<file path="src/rtl/usb_receiver.sv">
// USB packet receiver: line sync, bit timing, NRZI decode, destuff, SYNC/PID/CRC16 checks, byte delivery.
// Latency: a byte appears on r_data/r_write one cycle after its last bit is sampled; rx_done one cycle after the EOP J sample.
// Backpressure: the line cannot be stalled; a byte completing while r_full is high is dropped and the packet is flagged bad.
module usb_receiver #(
    parameter int CLKS_PER_BIT = 8
) (
    input  logic       clk,
    input  logic       n_rst,
    input  logic       d_plus,
    input  logic       d_minus,
    input  logic       r_full,
    output logic [7:0] r_data,
    output logic       r_write,
    output logic [3:0] rx_pid,
    output logic       rcving,
    output logic       rx_done,
    output logic       rx_error
);
    localparam int TW = $clog2(CLKS_PER_BIT);
    localparam logic [TW-1:0] T_LAST   = TW'(CLKS_PER_BIT - 1);
    localparam logic [TW-1:0] T_SAMPLE = TW'(CLKS_PER_BIT / 2 - 1);

    typedef enum logic [2:0] {
        S_IDLE, S_SYNC, S_PID, S_DATA, S_EOP, S_ERR
    } state_t;

    state_t        state_q, state_d;
    logic          dp_meta_q, dp_s_q, dm_meta_q, dm_s_q, dp_d1_q;
    logic [TW-1:0] timer_q, timer_d;
    logic          prev_q, prev_d;
    logic [2:0]    ones_q, ones_d;
    logic [7:0]    shift_q, shift_d;
    logic [2:0]    bitcnt_q, bitcnt_d;
    logic [15:0]   crc_q, crc_d;
    logic          bad_q, bad_d;
    logic          se0_seen_q, se0_seen_d;
    logic          j_seen_q, j_seen_d;
    logic [7:0]    r_data_q, r_data_d;
    logic          r_write_q, r_write_d;
    logic [3:0]    rx_pid_q, rx_pid_d;
    logic          rx_done_q, rx_done_d;
    logic          rx_error_q, rx_error_d;

    logic       line_j, line_k, line_se0, sample, nrzi_bit, crc_bad;
    logic [7:0] byte_full;

    assign line_j    = dp_s_q & ~dm_s_q;
    assign line_k    = ~dp_s_q & dm_s_q;
    assign line_se0  = ~dp_s_q & ~dm_s_q;
    assign sample    = (timer_q == T_SAMPLE);
    assign nrzi_bit  = (dp_s_q == prev_q);
    assign byte_full = {nrzi_bit, shift_q[7:1]};
    assign crc_bad   = ((rx_pid_q == 4'h3) || (rx_pid_q == 4'hB)) && (crc_q != 16'h800D);

    // Synchronizers idle at J so a reset never looks like a K edge.
    always_ff @(posedge clk or negedge n_rst) begin
        if (!n_rst) begin
            dp_meta_q <= 1'b1;
            dp_s_q    <= 1'b1;
            dm_meta_q <= 1'b0;
            dm_s_q    <= 1'b0;
            dp_d1_q   <= 1'b1;
        end else begin
            dp_meta_q <= d_plus;
            dp_s_q    <= dp_meta_q;
            dm_meta_q <= d_minus;
            dm_s_q    <= dm_meta_q;
            dp_d1_q   <= dp_s_q;
        end
    end

    always_comb begin
        if (dp_s_q != dp_d1_q) begin
            timer_d = '0;
        end else if (timer_q == T_LAST) begin
            timer_d = '0;
        end else begin
            timer_d = timer_q + 1'b1;
        end
    end

    always_comb begin
        state_d    = state_q;
        prev_d     = prev_q;
        ones_d     = ones_q;
        shift_d    = shift_q;
        bitcnt_d   = bitcnt_q;
        crc_d      = crc_q;
        bad_d      = bad_q;
        se0_seen_d = se0_seen_q;
        j_seen_d   = 1'b0;
        r_data_d   = r_data_q;
        r_write_d  = 1'b0;
        rx_pid_d   = rx_pid_q;
        rx_done_d  = 1'b0;
        rx_error_d = 1'b0;

        unique case (state_q)
            S_IDLE: begin
                j_seen_d = j_seen_q | line_j;
                if (sample) prev_d = dp_s_q;
                if (j_seen_q && line_k) begin
                    state_d    = S_SYNC;
                    prev_d     = 1'b1;
                    ones_d     = '0;
                    shift_d    = '0;
                    bitcnt_d   = '0;
                    crc_d      = 16'hFFFF;
                    bad_d      = 1'b0;
                    se0_seen_d = 1'b0;
                    j_seen_d   = 1'b0;
                end
            end
            S_SYNC, S_PID, S_DATA: begin
                if (sample) begin
                    if (line_se0) begin
                        se0_seen_d = 1'b1;
                        if (state_q == S_DATA) begin
                            state_d = S_EOP;
                            if (bitcnt_q != 3'd0) bad_d = 1'b1;
                        end else begin
                            state_d = S_ERR;
                        end
                    end else begin
                        prev_d = dp_s_q;
                        // Bit after six 1s must be a stuffed 0, which carries no data.
                        if (ones_q == 3'd6) begin
                            ones_d = '0;
                            if (nrzi_bit) state_d = S_ERR;
                        end else begin
                            ones_d   = nrzi_bit ? ones_q + 3'd1 : 3'd0;
                            shift_d  = byte_full;
                            bitcnt_d = bitcnt_q + 3'd1;
                            if (state_q == S_DATA) begin
                                crc_d = {crc_q[14:0], 1'b0} ^ ((nrzi_bit ^ crc_q[15]) ? 16'h8005 : 16'h0000);
                            end
                            if (bitcnt_q == 3'd7) begin
                                if (state_q == S_SYNC) begin
                                    state_d = (byte_full == 8'h80) ? S_PID : S_ERR;
                                end else if (state_q == S_PID) begin
                                    rx_pid_d = byte_full[3:0];
                                    state_d  = (byte_full[7:4] == ~byte_full[3:0]) ? S_DATA : S_ERR;
                                end else if (r_full) begin
                                    bad_d = 1'b1;
                                end else begin
                                    r_write_d = 1'b1;
                                    r_data_d  = byte_full;
                                end
                            end
                        end
                    end
                end
            end
            S_EOP: begin
                if (sample) begin
                    if (line_j) begin
                        rx_done_d  = 1'b1;
                        rx_error_d = bad_q | crc_bad;
                        state_d    = S_IDLE;
                    end else if (line_k) begin
                        se0_seen_d = 1'b0;
                        state_d    = S_ERR;
                    end
                end
            end
            S_ERR: begin
                if (sample) begin
                    if (line_se0) begin
                        se0_seen_d = 1'b1;
                    end else if (line_j && se0_seen_q) begin
                        rx_done_d  = 1'b1;
                        rx_error_d = 1'b1;
                        state_d    = S_IDLE;
                    end
                end
            end
            default: state_d = S_IDLE;
        endcase
    end

    always_ff @(posedge clk or negedge n_rst) begin
        if (!n_rst) begin
            state_q    <= S_IDLE;
            timer_q    <= '0;
            prev_q     <= 1'b1;
            ones_q     <= '0;
            shift_q    <= '0;
            bitcnt_q   <= '0;
            crc_q      <= 16'hFFFF;
            bad_q      <= 1'b0;
            se0_seen_q <= 1'b0;
            j_seen_q   <= 1'b0;
            r_data_q   <= 8'h00;
            r_write_q  <= 1'b0;
            rx_pid_q   <= 4'h0;
            rx_done_q  <= 1'b0;
            rx_error_q <= 1'b0;
        end else begin
            state_q    <= state_d;
            timer_q    <= timer_d;
            prev_q     <= prev_d;
            ones_q     <= ones_d;
            shift_q    <= shift_d;
            bitcnt_q   <= bitcnt_d;
            crc_q      <= crc_d;
            bad_q      <= bad_d;
            se0_seen_q <= se0_seen_d;
            j_seen_q   <= j_seen_d;
            r_data_q   <= r_data_d;
            r_write_q  <= r_write_d;
            rx_pid_q   <= rx_pid_d;
            rx_done_q  <= rx_done_d;
            rx_error_q <= rx_error_d;
        end
    end

    assign r_data   = r_data_q;
    assign r_write  = r_write_q;
    assign rx_pid   = rx_pid_q;
    assign rcving   = (state_q != S_IDLE);
    assign rx_done  = rx_done_q;
    assign rx_error = rx_error_q;
endmodule

</file>
<file path="config.mk">
export PLATFORM = ihp-sg13g2
export DESIGN_NAME = usb_receiver
export DESIGN_NICKNAME = d
export VERILOG_FILES = /design/src/rtl/usb_receiver.sv
export SDC_FILE = /design/constraint.sdc
export NUM_CORES = 1
export LEC_CHECK = 0
export BUFFER_PORTS_ARGS = -buffer_cell sg13g2_buf_1
export CAP_MARGIN = 20
export CORE_MARGIN = 17
export CORE_UTILIZATION = 55
export DETAILED_ROUTE_END_ITERATION = 6
export GPL_TIMING_DRIVEN = 0
export PLACE_DENSITY = 0.73
export SYNTH_ARGS = -nofsm -noshare
export SYNTH_HDL_FRONTEND = slang
export SYNTH_SLANG_ARGS = --single-unit
</file>
<file path="constraint.sdc">
create_clock -name clk -period 3.3 [get_ports clk]
set_clock_uncertainty 0.1 [all_clocks]
set_input_delay 0.66 -clock clk [delete_from_list [all_inputs] [get_ports clk]]
set_output_delay 0.66 -clock clk [all_outputs]
set_load 0.05 [all_outputs]
</file>
Word-level counts from Yosys, hierarchy flattened

Cells that the tools add are included.

Register bits after elaboration: 60
Input port bits: 5
Output and inout bits: 16
Logic and storage cells: 182

$add $sub $neg: 3
Eq/ne operators: 41
Muxes and demuxes: 83
Bitwise gates (word level): 15
Reductions and logical operators: 20

Operators with widths:

| cell                                                                   | number |
|---|---|
| 16-bit 2-to-1 mux                                                      | 6 |
| 3-bit 2-to-1 mux                                                       | 26 |
| 1-bit 2-to-1 mux                                                       | 37 |
| 8-bit 2-to-1 mux                                                       | 4 |
| 16-bit case mux with 2 select lines                                    | 1 |
| 3-bit != test (second input constant)                                  | 9 |
| 2-bit != test (second input constant)                                  | 11 |
| 10-bit AND reduction                                                   | 2 |
| 16-bit != test (second input constant)                                 | 1 |
| 8-bit case mux with 2 select lines                                     | 1 |
| 16-bit bitwise XOR                                                     | 1 |
| 3-bit equality test (second input constant)                            | 5 |
| 7-bit AND reduction                                                    | 2 |
| 3-bit case mux with 2 select lines                                     | 2 |
| 3-bit case mux with 4 select lines                                     | 1 |
| 3-bit by 1-bit adder with 3-bit output (second input constant)         | 3 |
| 3-bit by 2-bit equality test with 1-bit output (second input constant) | 3 |
| 3-bit nonzero test                                                     | 3 |
| 8-bit equality test (second input constant)                            | 1 |
| 4-bit != test (second input constant)                                  | 2 |
| 1-bit case mux with 2 select lines                                     | 4 |
| 4-bit AND reduction                                                    | 2 |
| 8-bit AND reduction                                                    | 1 |
| 1-bit inverter                                                         | 7 |
| 21 further kinds                                                       | 27 |

Depth between registers and ports, before layout

Gate-level depths: netlist (run 1).

Word-level depth: 10
Depth in mapped cells: 8
Gate-level depth less buffers: 6

Worst setup path before layout (run 1)

Ideal clock, no wire load.

Kind: reg-to-output
From: register state_q[0]
To: output rcving
Data arrival time: 0.626 ns
Required time: 2.540 ns
Setup slack: 1.914 ns
Cell stages (with the launch flop): 4
Path buffers: 1
Path through: dfrbpq_1 > buf_8 > nor3_1 > inv_1

Cells in the longest elaborated chain, start to end: 1

RTL lines:

| element                | line | RTL |
|---|---|---|
| from (decl)            | 27   | `state_t state_q, state_d;` |
| from (signal assigned) | 199  | `state_q <= state_d;` |
| 3-bit nonzero test     | 220  | `assign rcving = (state_q != S_IDLE);` |
| to (decl)              | 15   | `output logic rcving,` |

No other way between the ends.

Worst setup path in the final report (run 1)

Ends and elaborated chain as after synthesis.

==> impl_metrics.toml, run 1 <==
[outcome]
status = "finished with violations"
violations = "max-fanout violations"

[sta]
worst_pin_slew_ns = 0.3937
drv_fanout = 1
setup_tns_ns = 0
min_period_ns = 2.002
finalCritPeriodShare_pct = 60.68
setup_violations = 0
max_freq_mhz = 499.4
rsz0062_at_grt = "no"
maxSlewHeadroom_pct = 84.30
slew_violations = 0
hold_viol_final = 0

[power]
switching_share_pct = 26.29
power_leakage_nw = 236.8
comb_power_share_pct = 27.1
seqPwrFrac_pct = 49.4
power_density_mw_per_mm2 = 399.3
p_switching_mw = 0.6430
p_int_mw = 1.803
ir_drop_mv = 6.840
clock_power_share_pct = 23.5

[worst_setup_path]
crit_arrival_ns = 1.24
end_kind = "output port"
worstSetupStartpointType = "flip-flop"
cp_common_cell = "buf_1"
cp_max_fo = 8
crit_type = "reg2out"
slowest_delay_ns = 0.21
cp.required_ns = 2.54
slowest_stage = "nor3_1"
path_cells = "buf_8 > buf_1 > nor3_1 > inv_1 > buf_1"

[clock_tree]
clock_sinks = 59
cts_root_buffer = "buf_4"
postCtsSetupBuffers = 0
clk_path_buf_depth = 2
cts_tree = "done"
insertion_delay_ns = 0.33
cts.clk_slew.worst_paths_ns = 0.03
h-tree-depth = 4
post_cts_resized = 0
holdBufCountCts = 0
cts_buffers = 17

[logic_synthesis]
synth_seq_cells = 59
syn_area_mm2 = 0.005387
yosysWarnings = 1
ys_seq_area_share_pct = 53.66
synth_ff_type = "dfrbpq_1"
yosys.cell_types.count = 33
avgSynthCellArea_um2 = 18.90
syn-num-nets = 290
syn_inst = 285

[routing]
detail_route.iter0.violations = 271
via_per_inst = 6.584
postRouteAntennaNets = 0
drc_errors = 0
vias = 2311
dr.pass1.iters = 4
finalWirelength_mm = 8.971
wire_per_inst_um = 25.56

[floorplanning]
dieArea_mm2 = 0.01768
rows = 25
die_h_um = 133.0
dieWidth_um = 133.0
core_area_mm2 = 0.009299
taps = 0
boundaryPins = 21
initial_core_util_pct = 57.93

[global_routing]
track_usage_pct = 7.515
grt_pass1_vias = 2258
grt_max_degree = 17
antenna_found_initial = 0
overflow = 0
grt_pass1_wl_mm = 14.73

[placement]
dp_hpwl_mm = 6.576
gp_congestion = 0.4452
io_buffers = 20
placed_area_mm2 = 0.005706

[cells_and_area]
drive_gt1_share_pct = 10.26
nFillCells = 453
area_growth_pct = 13.71
nNetsFinal = 353
diodes = 0
final_cell_area_mm2 = 0.006125

[worst_hold_path]
min_path_type = "reg2reg"

[job]
cap_violations = 0
worst max-delay path: cells and delay by family (launching register included):
kind | cells | cell delay [ns]
buffers and inverters | 4 | 0.50
DFF | 1 | 0.20
and+or+nand+nor | 1 | 0.21
path summary, 6_finish.rpt:
check	start	end	slack [ns]	depth (start not counted)
hold / removal	dm_meta_q	dm_s_q	0.09	0
hold reg to reg	dm_meta_q	dm_s_q	0.09	0
setup reg to reg	state_q[0]	shift_q[4]	1.37	12
min in group asynchronous	n_rst	timer_q[2]	0.76	3
max in group asynchronous	n_rst	crc_q[4]	1.77	5
setup / recovery	state_q[0]	rcving	1.30	5
power groups by stage:
stage | sequential (mW) | clock [mW] | combinational (mW)
floorplan | 1.20 | 0 | 0.493
global placement | 1.21 | 0 | 0.601
detailed placement | 1.22 | 0 | 0.650
CTS | 1.21 | 0.588 | 0.655
global route | 1.22 | 0.621 | 0.725
finish | 1.21 | 0.575 | 0.663
cell type report:
cell class	count	area, um2	area share (%)
Sequential cell	59	2890	47.19
Multi-Input combinational cell	202	2230	36.40
Clock buffer	17	391.9	6.398
Timing Repair Buffer	44	319.3	5.213
Buffer	13	206.8	3.377
Inverter	11	59.88	0.9775
Clock inverter	5	27.22	0.4443
logic make-up after synthesis:
| kind of cell | share of synthesized area, % |
|---|---|
| compound gates | 8.890 |
| buf+inv | 4.951 |
| flops | 53.66 |
| mux | 10.61 |
| xor+xnor | 2.695 |
| simple gates | 19.20 |
cells in the final DEF (no fill, tap or decap):
master,instances
nand2b_1,8
dlygate4sd1_1,2
dfrbpq_1,59
buf_2,2
nand4_1,7
nor2_2,1
nand2_1,27
nor2_1,14
or4_1,3
buf_4,5
a22oi_1,3
a21oi_1,8
a21o_1,7
nand3b_1,4
nor3_1,12
nand2b_2,1
mux2_1,26
mux2_2,5
nor2b_1,1
or2_2,1
and2_1,19
or3_1,1
a221oi_1,4
inv_1,16
xor2_1,5
buf_1,45
xnor2_1,5
and3_1,3
o21ai_1,25
nand3_1,8
buf_8,20
nor4_1,3
nand2_2,1
state kept, by name, summed over array words and instances, names as in the netlist, 3 cells and up:
name      cells
shift_q       7
state_q       3
rx_pid        4
r_data        8
ones_q        3
timer_q       3
crc_q        16
bitcnt_q      3
cells in the mapped netlist (7+ instances only):
cell       n  area (um2)
nor2_1    14       101.6
mux2_1    26       471.7
nand3_1    8       72.58
nand2b_1   8       72.58
nand2_1   27       196.0
a21oi_1    8       72.58
nor3_1    12       108.9
inv_1     11       59.88
o21ai_1   25       226.8
a21o_1     7       88.91
nand4_1    7       76.20
and2_1    19       172.4
dfrbpq_1  59        2890
stage by stage:
stage          setup slack, ns  power, mW  cells  hold WS, ns  util (%)
3_3_place_gp            0.9211      1.814    305      0.08381     59.49
4_1_cts                  1.287      2.451    351      0.09510     65.87
6_report                 1.298      2.446    351      0.09336     65.87
2_1_floorplan            1.914      1.689    285      0.08358         -
3_5_place_dp             1.395      1.867    329      0.08658     61.37
5_1_grt                  1.195      2.566    351      0.09730     65.87
routing by layer:
metal   global-route usage, %  vias to the layer above  wire (um)
Metal5                      0                        -         28
Metal2                  20.03                     1052       4826
Metal1                      -                     1173          -
Metal4                      0                        2        385
Metal3                  11.12                       84       3731
No activity file was read; power rests on OpenSTA's default activity.
==> run 2: changes to the inputs <==
==> constraint.sdc (replaced) <==
create_clock -name clk -period 1.9 [get_ports clk]
set_clock_uncertainty 0.1 [all_clocks]
set_input_delay 0.38 -clock clk [delete_from_list [all_inputs] [get_ports clk]]
set_output_delay 0.38 -clock clk [all_outputs]
set_load 0.05 [all_outputs]
==> run 2 against run 1 <==
The flow still finishes with violations (max-fanout violations). Highest routed layer unchanged. Die area unchanged. Clock-buffer cell count stayed put. Cell area is 0.21% higher. Sequential cell count did not move.
==> impl_metrics.toml, run 2 (synthesized netlist as in run 1, its figures left out) <==
[global_routing]
grt_pass1_vias = 2258
track_usage_pct = 7.527
top_usage_layer = "Metal2"
antenna_found_initial = 0
grt_max_degree = 17
grt_use_metal2_pct = 20.06
overflow = 0
gr-usage-metal3_pct = 11.14
grt_pass1_wl_mm = 14.75
grt_use_metal4_pct = 0

[placement]
gp_congestion = 0.4452
dp_hpwl_mm = 6.576
io_buffers = 20
place_inst = 329

[cells_and_area]
drive_gt1_share_pct = 11.08
largest_register_ffs = 16
final_common_cell = "dfrbpq_1"
diodes = 0
regMostFlops = "crc_q"
multi_input_area_mm2 = 0.002230
final_cells = 352
area_growth_pct = 13.94
regArea_mm2 = 0.002890
nNetsFinal = 354
final_cell_mix = "59 x dfrbpq_1, 43 x buf_1, 27 x nand2_1, 26 x mux2_1, 25 x o21ai_1"
fin_util_pct = 66.01
nFillCells = 452

[worst_setup_path]
slowest_delay_ns = 0.20
crit_type = "reg2reg"
cp.required_ns = 2.01
worstSetupStartpointType = "flip-flop"
cp_num_buf_inv = 6
crit_arrival_ns = 1.85
cp_common_cell = "buf_8"
end_kind = "flip-flop"
cp_top_family = "buffers and inverters"
cp_max_fo = 8
path_cells = "buf_8 > buf_2 > or2_2 > buf_8 > buf_1 > o21ai_1 > nand2_2 > buf_8 > buf_1 > mux2_1"
slowest_stage = "dfrbpq_1"

[floorplanning]
boundaryPins = 21
rows = 25
taps = 0
die_h_um = 133.0
dieWidth_um = 133.0
core_area_mm2 = 0.009299
dieArea_mm2 = 0.01768
initial_core_util_pct = 57.93

[power]
comb_power_share_pct = 27.2
seqPwrFrac_pct = 49.3
p_switching_mw = 1.113
clock_power_share_pct = 23.5
power_density_mw_per_mm2 = 692.7
p_int_mw = 3.138
power_mw = 4.252
power_leakage_nw = 236.2
switching_share_pct = 26.18
ir_drop_mv = 11.76

[sta]
setup_violations = 0
drv_fanout = 1
rsz0062_at_grt = "no"
max_freq_mhz = 574.9
slew_violations = 0
min_period_ns = 1.739
worst_pin_slew_ns = 0.3919
hold_viol_final = 0
finalCritPeriodShare_pct = 91.54
maxSlewHeadroom_pct = 84.37

[routing]
finalWirelength_mm = 8.957
via_per_inst = 6.608
postRouteAntennaNets = 0
detail_route.iter0.violations = 339
drc_errors = 0
wire_per_inst_um = 25.45
vias = 2326
dr.pass1.iters = 4

[clock_tree]
cts_buffers = 17
cts.clk_slew.worst_paths_ns = 0.03
insertion_delay_ns = 0.33
clk_path_buf_depth = 2
cts_root_buffer = "buf_4"
clock_sinks = 59
cts_tree = "done"
holdBufCountCts = 0
h-tree-depth = 4

[outcome]
status = "finished with violations"
violations = "max-fanout violations"

[worst_hold_path]
min_path_type = "in2reg"

[job]
cap_violations = 0
[run 2: cell count changes in the layout (fill, tap and decap cells not counted)]
cell   change
buf_1      -2
buf_2      +3
[run 2: final timing paths]
check,startpoint,endpoint,slack [ns],depth (start not counted)
max,state_q[0],crc_q[6],0.16,10
max reg2reg,state_q[0],crc_q[6],0.16,10
min reg2reg,dm_meta_q,dm_s_q,0.09,0
min,d_minus,dm_meta_q,0.03,1
max in group asynchronous,n_rst,crc_q[4],0.63,5
min in group asynchronous,n_rst,timer_q[2],0.49,3
[run 2: layout make-up]
type / count / share of cell area, %
Buffer: 13 / 3.370
Clock buffer: 17 / 6.385
Clock inverter: 5 / 0.4434
Inverter: 11 / 0.9755
Multi-Input combinational cell: 202 / 36.33
Sequential cell: 59 / 47.09
Timing Repair Buffer: 45 / 5.409
[run 2: worst reg2reg max path, stage delays in order, from the launching register on]
cell and delay (ns):
dfrbpq_1 0.20, buf_8 0.09, buf_2 0.12, or2_2 0.16, buf_8 0.08, buf_1 0.13
o21ai_1 0.08, nand2_2 0.17, buf_8 0.13, buf_1 0.18, mux2_1 0.19
[run 2: power by group through the flow]
stage | registers (mW) | logic (mW) | clock network [mW]
after global routing | 2.12 | 1.27 | 1.08
after CTS | 2.10 | 1.14 | 1.02
after detailed placement | 2.11 | 1.13 | 0
final | 2.10 | 1.16 | 0.998
after global placement | 2.11 | 1.04 | 0
after floorplan | 2.08 | 0.856 | 0
[run 2: repair_timing]
action / 4_1_cts / 5_1_grt
resized for setup: 1 / 2
hold endpoints to repair: 0 / 0
pin swaps: 0 / 1
setup endpoints to repair: 1 / 13
setup buffers: 0 / 1
[run 2: metal layers]
| metal | share of wire, % | wire length [um] |
|---|---|---|
| Metal5 | 0.23 | 21 |
| Metal4 | 4.7 | 420 |
| Metal3 | 42 | 3742 |
| Metal2 | 53 | 4774 |
[run 2: per-stage QoR]
| stage | worst slack [ns] | area [um2] | TNS [ns] | hold WS, ns |
|---|---|---|---|---|
| after CTS | 0.05604 | 6127 | 0 | 0.02377 |
| after global placement | -0.1989 | 5532 | -11.02 | 0.08381 |
| after detailed placement | -0.005277 | 5706 | -0.005277 | 0.08658 |
| after global routing | 0.04484 | 6138 | 0 | 0.004496 |
| after floorplan | 0.5529 | 5387 | 0 | 0.08358 |
| final | 0.1607 | 6138 | 0 | 0.03236 |
